==> src/rtl/alu_mdu.sv <==
// RV32I register ALU plus RV32M multiply/divide behind a valid/ready handshake.
// Base ops finish at the accept edge; MUL/DIV iterate one bit per cycle for XLEN cycles.
module alu_mdu #(
  parameter int unsigned XLEN = 32,
  parameter int unsigned SHW  = $clog2(XLEN)
) (
  input  logic            clk,
  input  logic            rst_n,
  input  logic            in_valid,
  output logic            in_ready,
  input  logic [XLEN-1:0] srcA,
  input  logic [XLEN-1:0] srcB,
  input  logic [4:0]      ALU_sel,
  output logic            out_valid,
  input  logic            out_ready,
  output logic [XLEN-1:0] result,
  output logic            zero_flag
);

  localparam int unsigned     W2       = 2 * XLEN;
  localparam logic [SHW-1:0]  LastIter = SHW'(XLEN - 1);
  localparam logic [XLEN-1:0] MinNeg   = {1'b1, {(XLEN-1){1'b0}}};

  typedef enum logic [1:0] {StIdle, StMul, StDiv, StDone} state_e;

  state_e          state_q;
  logic [XLEN-1:0] result_q;
  logic            zero_q;
  logic [1:0]      op_q;
  logic [W2-1:0]   acc_q;
  logic [XLEN-1:0] opb_q;
  logic            neg_q;
  logic [SHW-1:0]  cnt_q;

  logic            is_mul, is_div, a_sgn, b_sgn, a_neg, b_neg;
  logic            div_zero, div_ovf, div_special, neg_d;
  logic [XLEN-1:0] a_mag, b_mag, base_res, quick_res;
  logic [SHW-1:0]  shamt;

  always_comb begin
    is_mul      = (ALU_sel[4:2] == 3'b100);
    is_div      = (ALU_sel[4:2] == 3'b101);
    a_sgn       = (is_mul && (ALU_sel[1:0] == 2'd1 || ALU_sel[1:0] == 2'd2)) ||
                  (is_div && !ALU_sel[0]);
    b_sgn       = (is_mul && ALU_sel[1:0] == 2'd1) || (is_div && !ALU_sel[0]);
    a_neg       = a_sgn & srcA[XLEN-1];
    b_neg       = b_sgn & srcB[XLEN-1];
    a_mag       = a_neg ? -srcA : srcA;
    b_mag       = b_neg ? -srcB : srcB;
    div_zero    = (srcB == '0);
    div_ovf     = !ALU_sel[0] && (srcA == MinNeg) && (srcB == '1);
    div_special = is_div && (div_zero || div_ovf);
    // Remainder follows the dividend's sign; quotient and products follow sign(A)^sign(B).
    neg_d       = (is_div && ALU_sel[1]) ? a_neg : (a_neg ^ b_neg);
  end

  always_comb begin
    shamt    = srcB[SHW-1:0];
    base_res = '0;
    case (ALU_sel)
      5'd0:    base_res = srcA + srcB;
      5'd1:    base_res = srcA - srcB;
      5'd2:    base_res = srcA & srcB;
      5'd3:    base_res = srcA | srcB;
      5'd4:    base_res = srcA ^ srcB;
      5'd5:    base_res = {{(XLEN-1){1'b0}}, $signed(srcA) < $signed(srcB)};
      5'd6:    base_res = {{(XLEN-1){1'b0}}, srcA < srcB};
      5'd7:    base_res = srcA << shamt;
      5'd8:    base_res = srcA >> shamt;
      5'd9:    base_res = $unsigned($signed(srcA) >>> shamt);
      default: base_res = '0;
    endcase
    quick_res = base_res;
    if (is_div) begin
      if (div_zero) quick_res = ALU_sel[1] ? srcA : '1;
      else          quick_res = ALU_sel[1] ? '0 : srcA;
    end
  end

  logic [XLEN:0]   mul_sum, div_tmp, div_diff;
  logic            div_ge;
  logic [W2-1:0]   mul_next, div_next, mul_full;
  logic [XLEN-1:0] div_sel, fin_res;

  // acc_q: multiply keeps {partial product, remaining multiplier};
  // divide keeps {partial remainder, dividend bits / quotient bits}.
  always_comb begin
    mul_sum  = {1'b0, acc_q[W2-1:XLEN]} + (acc_q[0] ? {1'b0, opb_q} : '0);
    mul_next = {mul_sum, acc_q[XLEN-1:1]};
    div_tmp  = {acc_q[W2-1:XLEN], acc_q[XLEN-1]};
    div_ge   = (div_tmp >= {1'b0, opb_q});
    div_diff = div_tmp - {1'b0, opb_q};
    div_next = {div_ge ? div_diff[XLEN-1:0] : div_tmp[XLEN-1:0], acc_q[XLEN-2:0], div_ge};
    mul_full = neg_q ? -mul_next : mul_next;
    div_sel  = op_q[1] ? div_next[W2-1:XLEN] : div_next[XLEN-1:0];
    if (state_q == StMul) begin
      fin_res = (op_q == 2'd0) ? mul_full[XLEN-1:0] : mul_full[W2-1:XLEN];
    end else begin
      fin_res = neg_q ? -div_sel : div_sel;
    end
  end

  always_ff @(posedge clk or negedge rst_n) begin
    if (!rst_n) begin
      state_q  <= StIdle;
      result_q <= '0;
      zero_q   <= 1'b0;
      op_q     <= '0;
      acc_q    <= '0;
      opb_q    <= '0;
      neg_q    <= 1'b0;
      cnt_q    <= '0;
    end else begin
      case (state_q)
        StIdle: begin
          if (in_valid) begin
            op_q  <= ALU_sel[1:0];
            neg_q <= neg_d;
            cnt_q <= '0;
            if (is_mul) begin
              acc_q   <= {{XLEN{1'b0}}, b_mag};
              opb_q   <= a_mag;
              state_q <= StMul;
            end else if (is_div && !div_special) begin
              acc_q   <= {{XLEN{1'b0}}, a_mag};
              opb_q   <= b_mag;
              state_q <= StDiv;
            end else begin
              result_q <= quick_res;
              zero_q   <= (quick_res == '0);
              state_q  <= StDone;
            end
          end
        end
        StMul, StDiv: begin
          acc_q <= (state_q == StMul) ? mul_next : div_next;
          cnt_q <= cnt_q + 1'b1;
          if (cnt_q == LastIter) begin
            result_q <= fin_res;
            zero_q   <= (fin_res == '0);
            state_q  <= StDone;
          end
        end
        StDone: begin
          if (out_ready) state_q <= StIdle;
        end
        default: state_q <= StIdle;
      endcase
    end
  end

  assign in_ready  = (state_q == StIdle);
  assign out_valid = (state_q == StDone);
  assign result    = result_q;
  assign zero_flag = zero_q;

endmodule

==> config.mk <==
export PLATFORM = ihp-sg13g2
export DESIGN_NAME = alu_mdu
export DESIGN_NICKNAME = d
export VERILOG_FILES = /design/src/rtl/alu_mdu.sv
export SDC_FILE = /design/constraint.sdc
export NUM_CORES = 1
export LEC_CHECK = 0
export ABC_AREA = 1
export ABC_CLOCK_PERIOD_IN_PS = 11750
export BUFFER_PORTS_ARGS = -buffer_cell sg13g2_buf_2
export CAP_MARGIN = 15
export CORE_ASPECT_RATIO = 1.4
export CORE_MARGIN = 20
export CORE_UTILIZATION = 46
export DETAILED_ROUTE_END_ITERATION = 16
export PLACE_DENSITY = 0.7
export SLEW_MARGIN = 20
export SYNTH_ARGS = -nofsm -noshare
export SYNTH_HDL_FRONTEND = slang
export SYNTH_SLANG_ARGS = --single-unit
==> constraint.sdc <==
create_clock -name clk -period 11.75 [get_ports clk]
set_input_delay 1.7625 -clock clk [delete_from_list [all_inputs] [get_ports clk]]
set_output_delay 1.7625 -clock clk [all_outputs]
set_load 0.05 [all_outputs]
; ---- Word level (Yosys, flattened, before mapping)
; Index checks and enable logic that the tools add are counted.
[word_totals]
regBits = 139
output_inout_bits = 35
[classes]
addsub = 9
n_lt_le_gt_ge = 3
n_eq_ne = 25
shift = 3
n_mux = 40
bitwise_logic = 6
n_reduce_logical = 29
[ops]
columns = op, count
row1 = two-way mux 32 bit, 18
row2 = two-way mux 64 bit, 5
row3 = case mux 32 bit (10 select lines), 1
row4 = case mux 64 bit (2 select lines), 1
row5 = zero test 32 bit, 3
row6 = negation 32 bit, 3
row7 = "== test 32 bit, second input constant", 2
row8 = < comparator 32 bit, 2
row9 = negation 64 bit, 1
row10 = case mux 32 bit (2 select lines), 1
row11 = subtractor 32 bit, 2
row12 = adder 32 x 32 -> 33 bit, 1
row13 = >= comparator 33 x 32 -> 1 bit, 1
row14 = adder 32 bit, 1
row15 = AND 32 bit, 1
row16 = bitwise OR 32 bit, 1
row17 = << shifter 32 x 5 -> 32 bit, 1
row18 = >> shifter 32 x 5 -> 32 bit, 1
row19 = >>> shifter 32 x 5 -> 32 bit, 1
row20 = XOR 32 bit, 1
row21 = "== test 5 x 3 -> 1 bit, second input constant", 4
row22 = "== test 5 x 2 -> 1 bit, second input constant", 2
row23 = "== test 5 x 4 -> 1 bit, second input constant", 2
row24 = case mux 5 bit (2 select lines), 1
row25 = other kinds (26), 58

; ---- Logic depth before layout (Yosys ltp)
; Gate-level depths: netlist of run 1.
[depth]
ltp_word = 11
mapped_depth = 55
mapped_depth_nobuf = 55

; ---- Worst setup path after synthesis of run 1
; OpenSTA, ideal clock, no wires.
[synth_path]
path_kind = in2reg
start = in srcB[2]
end = reg result_q[30] (netlist: result[30])
setup_time_ps = 127
arrival_time_ps = 5530
setup_slack_ps = 6093
cell_stages = 41
n_path_buf = 7
cell_sequence = buf_1 inv_1 nand2_1 nor2_1 nand2_1 nor2_1 nand3_1 nand2b_1 nor2_1 inv_1 nor2_1 nand3_1 nor2_1 inv_1 nor2_1 inv_1 nor2_1 nand3_1 (+5 left out) nor2_1 inv_1 nor2_1 nand3_1 nor2_1 nand4_1 buf_1 buf_2 buf_2 buf_1 nand3_1 nand2_1 a21oi_1 buf_1 inv_1 buf_1 a21o_1 o21ai_1
[synth_between]
elab_chain_len = 8
word_cells_on_any_way = 21
cone_classes = add/sub (2) / eq/ne (2) / shift (3) / mux (7) / reduce/logical (7)
[synth_lines]
columns = element, line_no
row1 = from (decl), 12  ; input logic [XLEN-1:0] srcB,
row2 = branches (longest 8 deep; another with subtractor 32 bit), -
row3 = to (signal assigned), 129  ; result_q <= quick_res;
row4 = to (signal assigned), 139  ; result_q <= fin_res;
row5 = to (decl), 27  ; logic [XLEN-1:0] result_q;
; Several ways; the timed one is not identified. The select of a mux whose other input is x is not followed.
; A chain may end at the register's enable or synchronous reset.

; ---- Worst setup path after layout of run 1
[layout_path]
start = in srcB[0]
end = reg zero_q (netlist: zero_flag)
[layout_between]
elab_chain_len = 8
word_cells_on_any_way = 27
cone_classes = add/sub (2) / order compare (2) / eq/ne (2) / shift (3) / mux (7) / bitwise (3) / reduce/logical (8)
[layout_lines]
columns = element, line_no
row1 = "subtractor 32 bit, or another cell as far along", 62  ; 5'd1: base_res = srcA - srcB;
row2 = "case mux 32 bit (10 select lines), or another cell as far along", 60  ; case (ALU_sel)
row3 = two-way mux 32 bit or logical OR 1 bit (tied branches), "74, 52"
row4 = zero test 32 bit or logical AND 1 bit (tied branches), "130, 52"
row5 = two-way mux 1 bit or zero test 1 bit (tied branches), 124  ; end else if (is_div && !div_special) begin
row6 = two-way mux 1 bit or logical AND 1 bit (tied branches), "120, 124"
row7 = two-way mux 1 bit or inequality test 2 bit (tied branches), -
row8 = case mux 1 bit (2 select lines) or AND reduction 5 bit (tied branches), -
row9 = to (signal assigned), 130  ; zero_q <= (quick_res == '0);
row10 = to (signal assigned), 140  ; zero_q <= (fin_res == '0);
row11 = to (decl), 28  ; logic zero_q;
; Several ways; a longest one is shown, not always the timed one. The select of a mux whose other input is x is not followed.

==> impl_metrics.yaml, run 1 <==
worst_setup_path:
  cp.depth: 50
  crit_buf_inv: 9
  r2r_cells: 53
  cp-end-kind: "flop"
  slowest_delay_ns: 0.29
  critPathRequiredTime_ns: 11.92
  crit_family: "simple AND/OR/NAND/NOR gates"
  r2r_setup_slack_ns: 5.33
  crit_arrival_ns: 6.92
  start_kind: "input pin"
  critPathMostFrequentCell: "nor2_1"
  slowest_stage: "nor2_1"
  critical_path_class: "input pin to flop"
  crit_path_max_fanout: 8
detailed_routing:
  drtIter0Drc: 2775
  post-route-drc-count: 0
  drt.antenna.violating_nets: 0
  drt-wirelength-per-cell_um: 28.7
  dr.pass1.iters: 5
  via_per_inst: 6.76
  postRouteWirelength_mm: 117
  vias: 27429
sta:
  max_freq_mhz: 148
  rsz0062_at_grt: "no"
  fin_crit_ns: 6.74
  slew_viol_final: 0
  max_slew_margin: 0.652
  setup_viol: 0
  whs_ns: 0.290
  fin_tns_setup_ns: 0
  drv_fanout: 1
  final-hold-violation-count: 0
  skew_ns: 0.0122
  timing.final.crit_share: 0.574
  tightest_slew_ns: 0.873
status:
  status: "finished with violations"
  violations: "max-fanout violations"
floorplan:
  die_h_um: 384
  n_tap_cell: 0
  start_util: 0.466
  std_cell_rows: 90
  die_w_um: 286
  core_mm2: 0.0836
  design.die.area_mm2: 0.110
  num_io_pins: 108
clock_tree:
  post-cts-setup-buffer-count: 0
  htreeDepth: 5
  clk_latency_ns: 0.30
  cts-buffers-inserted: 49
  clock_path_buffers: 3
  cts_resized: 0
  root_buffer: "buf_16"
  cts.sinks: 139
  ctsHoldBuffers: 0
  clkSlewWorstSetupHoldPaths_ns: 0.02
  cts_tree: "built"
final_layout:
  final_nets: 4121
  area_growth_pct: 7.62
  n_antenna_cell: 0
  stdcell_count: 4057
  drive_above_1_share: 0.0481
synth:
  ys_ff_latch: 139
  synth_area_leaders: "dfrbpq_1, nand2_1, o21ai_1"
  avgSynthCellArea_um2: 9.95
  netlist_instances: 3915
  synth_area_mm2: 0.0390
  synth_top_area_cell: "dfrbpq_1"
  synth-seq-area-share: 0.175
  synth.most_common_cell: "nand2_1"
  synth_top_area_frac: 0.175
  yosys_most_used_dff: "dfrbpq_1"
  synthDistinctLibCells: 33
  ys.warnings.count: 1
  syn_nets: 3988
  synth.top_cells.by_count: "nand2_1, o21ai_1, inv_1"
power:
  p_leak_nw: 2740
  vdd_ir_drop_max_mv: 2.90
  power.density_mw_per_mm2: 115
global_route:
  grtUsageTotal: 0.137
  grt_pass1_vias: 24492
  antenna_found_initial: 0
  grt_max_degree: 17
  grt_overflow_total: 0
  grt_pass1_wl_mm: 174
run:
  drv_cap: 0
hold_path:
  holdPathStages: 2
  hold_class: "flop to flop"
place:
  dpl.hpwl_mm: 98.9
  place.port_buffers: 107
  placed_cells: 3997
  gp_congestion: 0.606
==> sequential cells by signal, summed over array words and instances (netlist names) <==
name       count
acc_q         64
result        32
neg_q          1
op_q           2
cnt_q          5
state_q        2
zero_flag      1
opb_q         32
==> where the power goes <==
part	internal, mW	switching (mW)
Combinational	0.967	1.86
Clock	0.606	0.223
Sequential	0.992	0.151
Total	2.56	2.24
==> placed cells by master, fill, tap and decap left out, types with 63 or more instances in the layout <==
master / Yosys / final
nand2_1: 733 / 733
buf_1: 301 / 300
o21ai_1: 492 / 492
inv_1: 447 / 458
xnor2_1: 126 / 126
a21o_1: 74 / 74
buf_2: 16 / 107
nand2b_1: 90 / 90
nand3_1: 198 / 198
nor2_1: 427 / 427
nor3_1: 63 / 63
a21oi_1: 416 / 416
a22oi_1: 85 / 85
dfrbpq_1: 139 / 139
==> kinds of logic (layout without fill, tap and decap cells) <==
| family | after synthesis | in the layout | synth area share |
|---|---|---|---|
| AOI/OAI and AO/OA | 1103 | 1103 | 0.273 |
| xor gates and xnor gates | 160 | 160 | 0.0596 |
| buffers and inverters | 776 | 918 | 0.126 |
| DFF | 139 | 139 | 0.175 |
| muxes | 38 | 38 | 0.0177 |
| and+or+nand+nor | 1699 | 1699 | 0.349 |
==> layer usage <==
metal	vias to the layer above	wire length, um	global-route usage
Metal5	-	204	0
Metal4	45	19000	0.0312
Metal3	1941	43300	0.180
Metal2	12279	54100	0.359
Metal1	13164	-	-
==> through the flow <==
step                      utilization  setup slack [ns]  power [mW]  cell area, um2
after floorplan                     -              6.09        3.21           39000
after global placement          0.474              4.97        3.88           39600
after detailed placement        0.474              4.86        3.90           39600
after CTS                       0.501              5.18        4.76           41900
after global routing            0.501              4.47        5.15           41900
final                           0.501              5.01        4.80           41900
==> path summary, 6_finish.rpt <==
check                            end  startpoint
max                        zero_flag     srcB[0]
min                        result[8]   result[8]
max reg2reg                zero_flag   acc_q[32]
min reg2reg                result[8]   result[8]
max in group asynchronous  result[8]       rst_n
min in group asynchronous  opb_q[27]       rst_n
==> worst register-to-register path: cells and delay by family (launching register included) <==
family	cells	stage delay [ns]
AND/OR/NAND/NOR	45	4.87
buffers and inverters	4	0.74
AO/OA/AOI/OAI	4	0.43
flip-flops	1	0.25
==> layout make-up <==
cell class / count / area, um2
clock buffer: 49 / 2220
clock inverter: 11 / 59.9
fill: 5433 / 41700
inverter: 451 / 2460
multi-input combinational: 3000 / 27200
sequential: 139 / 6810
timing repair buffer: 407 / 3150
No activity file was read; power rests on OpenSTA's default activity.
==> run 2, diff against run 1 <==
- ABC_AREA: 1 -> 0
- ABC_CLOCK_PERIOD_IN_PS: 11750 -> 5850
- PLACE_DENSITY: 0.7 -> 0.72
- clock period: 11.75 -> 5.85 ns (I/O delays scaled with it)
==> run 2 against run 1 <==
The run still ends with max-fanout violations unresolved. Critical path depth shrank 28. Core utilization shrank 2.1 points. Largest power group unchanged. Clock-buffer cell count is the same. Critical endpoint unchanged.
==> impl_metrics.yaml, run 2 <==
global_route:
  grt_pass1_vias: 30077
  grt_max_degree: 17
  grt_overflow_total: 0
  antenna_found_initial: 0
  grt_pass1_wl_mm: 221
  grtUsageTotal: 0.138
sta:
  max_freq_mhz: 206
  setup_viol: 0
  slew_viol_final: 0
  skew_ns: 0.0114
  final-hold-violation-count: 0
  fin_crit_ns: 4.86
  tightest_slew_ns: 0.875
  fin_tns_setup_ns: 0
  rsz0062_at_grt: "no"
  max_slew_margin: 0.651
  drv_fanout: 1
  timing.final.crit_share: 0.830
synth:
  ys_ff_latch: 139
  avgSynthCellArea_um2: 11.0
  synthDistinctLibCells: 38
  syn_nets: 4656
  yosys_most_used_dff: "dfrbpq_1"
  synth_area_leaders: "dfrbpq_1, nand2_1, o21ai_1"
  synth_top_area_frac: 0.135
  synth_top_area_cell: "dfrbpq_1"
  synth.top_cells.by_count: "nand2_1, o21ai_1, buf_1"
  netlist_instances: 4583
  ys.warnings.count: 1
  synth_area_mm2: 0.0503
  synth-seq-area-share: 0.135
  synth.most_common_cell: "nand2_1"
detailed_routing:
  drtIter0Drc: 3825
  drt-wirelength-per-cell_um: 32.7
  postRouteWirelength_mm: 151
  dr.pass1.iters: 5
  post-route-drc-count: 0
  vias: 34779
  drt.antenna.violating_nets: 0
  via_per_inst: 7.53
clock_tree:
  htreeDepth: 5
  ctsHoldBuffers: 0
  cts_tree: "built"
  root_buffer: "buf_16"
  clkSlewWorstSetupHoldPaths_ns: 0.02
  clock_path_buffers: 3
  cts-buffers-inserted: 49
  cts_resized: 0
  post-cts-setup-buffer-count: 0
  cts.sinks: 139
  clk_latency_ns: 0.30
place:
  place.port_buffers: 107
  gp_congestion: 0.611
  dpl.hpwl_mm: 126
final_layout:
  regMostFlops: "acc_q"
  final_cell_mix: "nand2_1, o21ai_1, buf_1, nor2_1, a21oi_1"
  largest_reg_flops: 64
  multi_input_area_mm2: 0.0373
  final_nets: 4684
  area_growth_pct: 2.85
  fillCellCount: 6815
  ff_latch_area_mm2: 0.00681
  n_antenna_cell: 0
  utilization: 0.481
  drive_above_1_share: 0.0429
  final_common_cell: "nand2_1"
floorplan:
  std_cell_rows: 102
  die_w_um: 319
  n_tap_cell: 0
  die_h_um: 431
  core_mm2: 0.108
  start_util: 0.467
  num_io_pins: 108
  design.die.area_mm2: 0.138
worst_setup_path:
  cp-end-kind: "flop"
  critPathRequiredTime_ns: 6.02
  critical_path_class: "input pin to flop"
  crit_arrival_ns: 5.03
  crit_path_max_fanout: 8
  start_kind: "input pin"
power:
  power.density_mw_per_mm2: 233
  total_power_mw: 12.1
  p_leak_nw: 3680
  vdd_ir_drop_max_mv: 14.4
hold_path:
  hold_class: "flop to flop"
status:
  status: "finished with violations"
  violations: "max-fanout violations"
run:
  drv_cap: 0
## run 2: cell count changes after synthesis, moves of 44 or more
cell	before	now
a21oi_1	416	363
a221oi_1	34	136
buf_1	301	428
buf_2	16	125
buf_4	6	52
inv_1	447	140
mux2_1	38	178
nand3_1	198	140
nor3_1	63	119
nor4_1	12	75
o21ai_1	492	544
or2_1	1	54
xnor2_1	126	219
xor2_1	34	78
## run 2: worst paths after layout
path                       startpoint    endpoint  slack, ns  cells after the start
setup reg to reg             opb_q[3]   zero_flag       1.09                     20
hold reg to reg            result[10]  result[10]       0.28                      2
hold / removal             result[10]  result[10]       0.28                      2
max in group asynchronous       rst_n   result[4]       3.68                      6
min in group asynchronous       rst_n  result[30]       1.05                      2
setup / recovery              srcB[0]   zero_flag       0.99                     22
## run 2: final cells by class
| class | count | area share |
|---|---|---|
| inverters | 146 | 0.0156 |
| multi-input cells | 3679 | 0.721 |
| repair buffers | 596 | 0.0874 |
| flip-flops and latches | 139 | 0.132 |
| clock buffers | 49 | 0.0430 |
| clock inverters | 11 | 0.00116 |
## run 2: kinds of logic (layout without fill, tap and decap cells)
family | Yosys count | in the layout | synth area share
simple gates | 1977 | 1977 | 0.338
flops | 139 | 139 | 0.135
xor+xnor | 297 | 297 | 0.0858
compound gates | 1212 | 1212 | 0.242
mux | 193 | 193 | 0.0756
buf+inv | 765 | 802 | 0.123
## run 2: per-stage QoR
stage / setup slack, ns / area (um2) / instances / hold slack, ns
3_5_place_dp: 0.837 / 49400 / 4560 / 0.276
5_1_grt: 0.688 / 51700 / 4620 / 0.295
4_1_cts: 1.15 / 51700 / 4620 / 0.282
2_1_floorplan: 2.05 / 50300 / 4583 / 0.272
6_report: 0.995 / 51700 / 4620 / 0.281
3_3_place_gp: 0.887 / 49400 / 4560 / 0.271
## run 2: routing by layer
metal,track usage,up-vias,routed length (um)
Metal5,0,-,194
Metal4,0.0336,39,26900
Metal3,0.174,2690,55600
Metal2,0.371,16152,68200
Metal1,-,15898,-
## run 2: power breakdown
group	switching [mW]	internal, mW
Sequential	0.412	1.99
Clock	0.444	1.22
Combinational	5.16	2.82
## run 2: critical path, stage by stage
cell,delay (ns)
buf_2,0.09
buf_1,0.14
buf_1,0.19
nor4_2,0.30
and4_1,0.27
nand4_1,0.36
nor4_1,0.45
nand4_1,0.36
nor4_1,0.46
buf_1,0.30
buf_1,0.20
o21ai_1,0.09
a21oi_1,0.09
nor4_1,0.07
o21ai_1,0.11
or4_1,0.24
nor4_1,0.09
nand4_1,0.07
nor4_1,0.05
and4_1,0.11
a21oi_2,0.06
o21ai_1,0.04
==> run 3, diff against run 2 <==
- ABC_AREA: 0 -> 1
- ABC_CLOCK_PERIOD_IN_PS: 5850 -> 4400
- clock period: 5.85 -> 4.4 ns (I/O delays scaled with it)
==> run 3 against run 2 <==
The run ends with max-fanout violations, negative setup slack unresolved. First-iteration DRC count fell by 7.2%. Hold slack improved by 0.0069 ns. Sequential power rose by 23%. Largest power group unchanged. Critical path depth rose by 36.
==> impl_metrics.yaml, run 3 (same netlist as run 1, synthesis figures left out) <==
status:
  status: "finished with violations"
  violations: "max-fanout violations, negative setup slack"
final_layout:
  stdcell_count: 4953
  largest_reg_flops: 64
  utilization: 0.599
  final_cell_mix: "buf_1, nand2_1, o21ai_1, inv_1, nor2_1"
  area_growth_pct: 28.7
  regMostFlops: "acc_q"
  drive_above_1_share: 0.100
  fillCellCount: 4770
  final_nets: 5017
  n_antenna_cell: 0
  final_common_cell: "buf_1"
worst_setup_path:
  critPathRequiredTime_ns: 4.57
  critical_path_class: "flop to flop"
  slowest_delay_ns: 0.19
  critPathMostFrequentCell: "buf_1"
  crit_path_max_fanout: 2
  cp-end-kind: "flop"
  start_kind: "flop"
  slowest_stage: "dfrbpq_1"
  crit_arrival_ns: 5.46
floorplan:
  start_util: 0.466
  die_h_um: 384
  design.die.area_mm2: 0.110
  die_w_um: 286
  std_cell_rows: 90
  core_mm2: 0.0836
  n_tap_cell: 0
  num_io_pins: 108
detailed_routing:
  drt-wirelength-per-cell_um: 26.7
  drt.antenna.violating_nets: 0
  post-route-drc-count: 0
  dr.pass1.iters: 5
  postRouteWirelength_mm: 132
  metal3_length_mm: 46.5
  wl_metal4_mm: 26.4
  via_per_inst: 6.47
  wl_metal2_mm: 58.8
  drtIter0Drc: 3550
  vias: 32062
clock_tree:
  ctsHoldBuffers: 0
  root_buffer: "buf_16"
  htreeDepth: 5
  cts_tree: "built"
  clock_path_buffers: 3
  cts-buffers-inserted: 49
  clk_latency_ns: 0.30
  clkSlewWorstSetupHoldPaths_ns: 0.02
  cts.sinks: 139
sta:
  final-hold-violation-count: 0
  fin_crit_ns: 5.29
  timing.final.crit_share: 1.20
  drv_fanout: 1
  tightest_slew_ns: 0.482
  setup_viol: 16
  setup_slack_ns: -0.892
  rsz0062_at_grt: "yes"
  max_slew_margin: 0.808
  whs_ns: 0.287
  slew_viol_final: 0
  skew_ns: 0.0135
  max_freq_mhz: 189
place:
  dpl.hpwl_mm: 104
  gp_congestion: 0.650
  placed_cells: 4642
  place_ws_ns: -0.931
  place.port_buffers: 107
power:
  total_power_mw: 15.4
  power.density_mw_per_mm2: 307
  p_leak_nw: 2370
  vdd_ir_drop_max_mv: 17.7
hold_path:
  hold_class: "flop to flop"
run:
  drv_cap: 0
global_route:
  grt_pass1_wl_mm: 190
  grtUsageTotal: 0.149
  grt_overflow_total: 0
  antenna_found_initial: 0
  grt_max_degree: 17
  grt_pass1_vias: 27250
==> run 3: layout make-up <==
type	instances	area [um2]	area share
clock inverter	11	59.9	0.00119
clock buffer	49	2220	0.0444
sequential	139	6820	0.136
inverter	451	2490	0.0498
multi-input combinational	3000	28000	0.558
timing repair buffer	1303	10600	0.211
==> run 3: timing repair <==
action | 4_1_cts | 5_1_grt
hold endpoints to repair | 0 | 0
endpoints found under the setup margin | 68 | 130
setup buffers | 142 | 141
pin swaps | 44 | 56
gates resized for setup | 80 | 160
==> run 3: critical path, delay by kind of cell (launching register included) <==
family	cells	cell delay (ns)
AND/OR/NAND/NOR	13	1.46
flip-flops	1	0.19
AO/OA/AOI/OAI	4	0.43
buffers and inverters	40	2.91
XOR/XNOR	1	0.15
==> run 3: worst paths after layout <==
| kind | from | endpoint | slack [ns] | cells past startpoint |
|---|---|---|---|---|
| worst max-delay path | acc_q[1] | zero_flag | -0.89 | 58 |
| worst min-delay path | result[8] | result[8] | 0.29 | 2 |
| worst max register to register | acc_q[1] | zero_flag | -0.89 | 58 |
| worst min register to register | result[8] | result[8] | 0.29 | 2 |
| max in group asynchronous | rst_n | acc_q[3] | 2.66 | 5 |
| min in group asynchronous | rst_n | opb_q[28] | 0.64 | 1 |
==> run 3: per-stage QoR <==
| step | instance area, um2 | setup TNS, ns |
|---|---|---|
| 3_3_place_gp | 45000 | -30.30 |
| 3_5_place_dp | 45000 | -44.00 |
| 5_1_grt | 50100 | -16.74 |
| 6_report | 50100 | -7.31 |
| 2_1_floorplan | 39000 | -0.212 |
| 4_1_cts | 48700 | -6.70 |
==> run 3: power by group <==
group | internal [mW] | switching [mW]
clock | 1.62 | 0.617
combinational | 4.05 | 6.10
sequential | 2.65 | 0.321
==> run 3: metal layers <==
layer,vias to the layer above,track usage,part of all wire
Metal5,-,0,0.0021
Metal1,15004,-,-
Metal2,14153,0.392,0.45
Metal4,58,0.0411,0.20
Metal3,2847,0.187,0.35
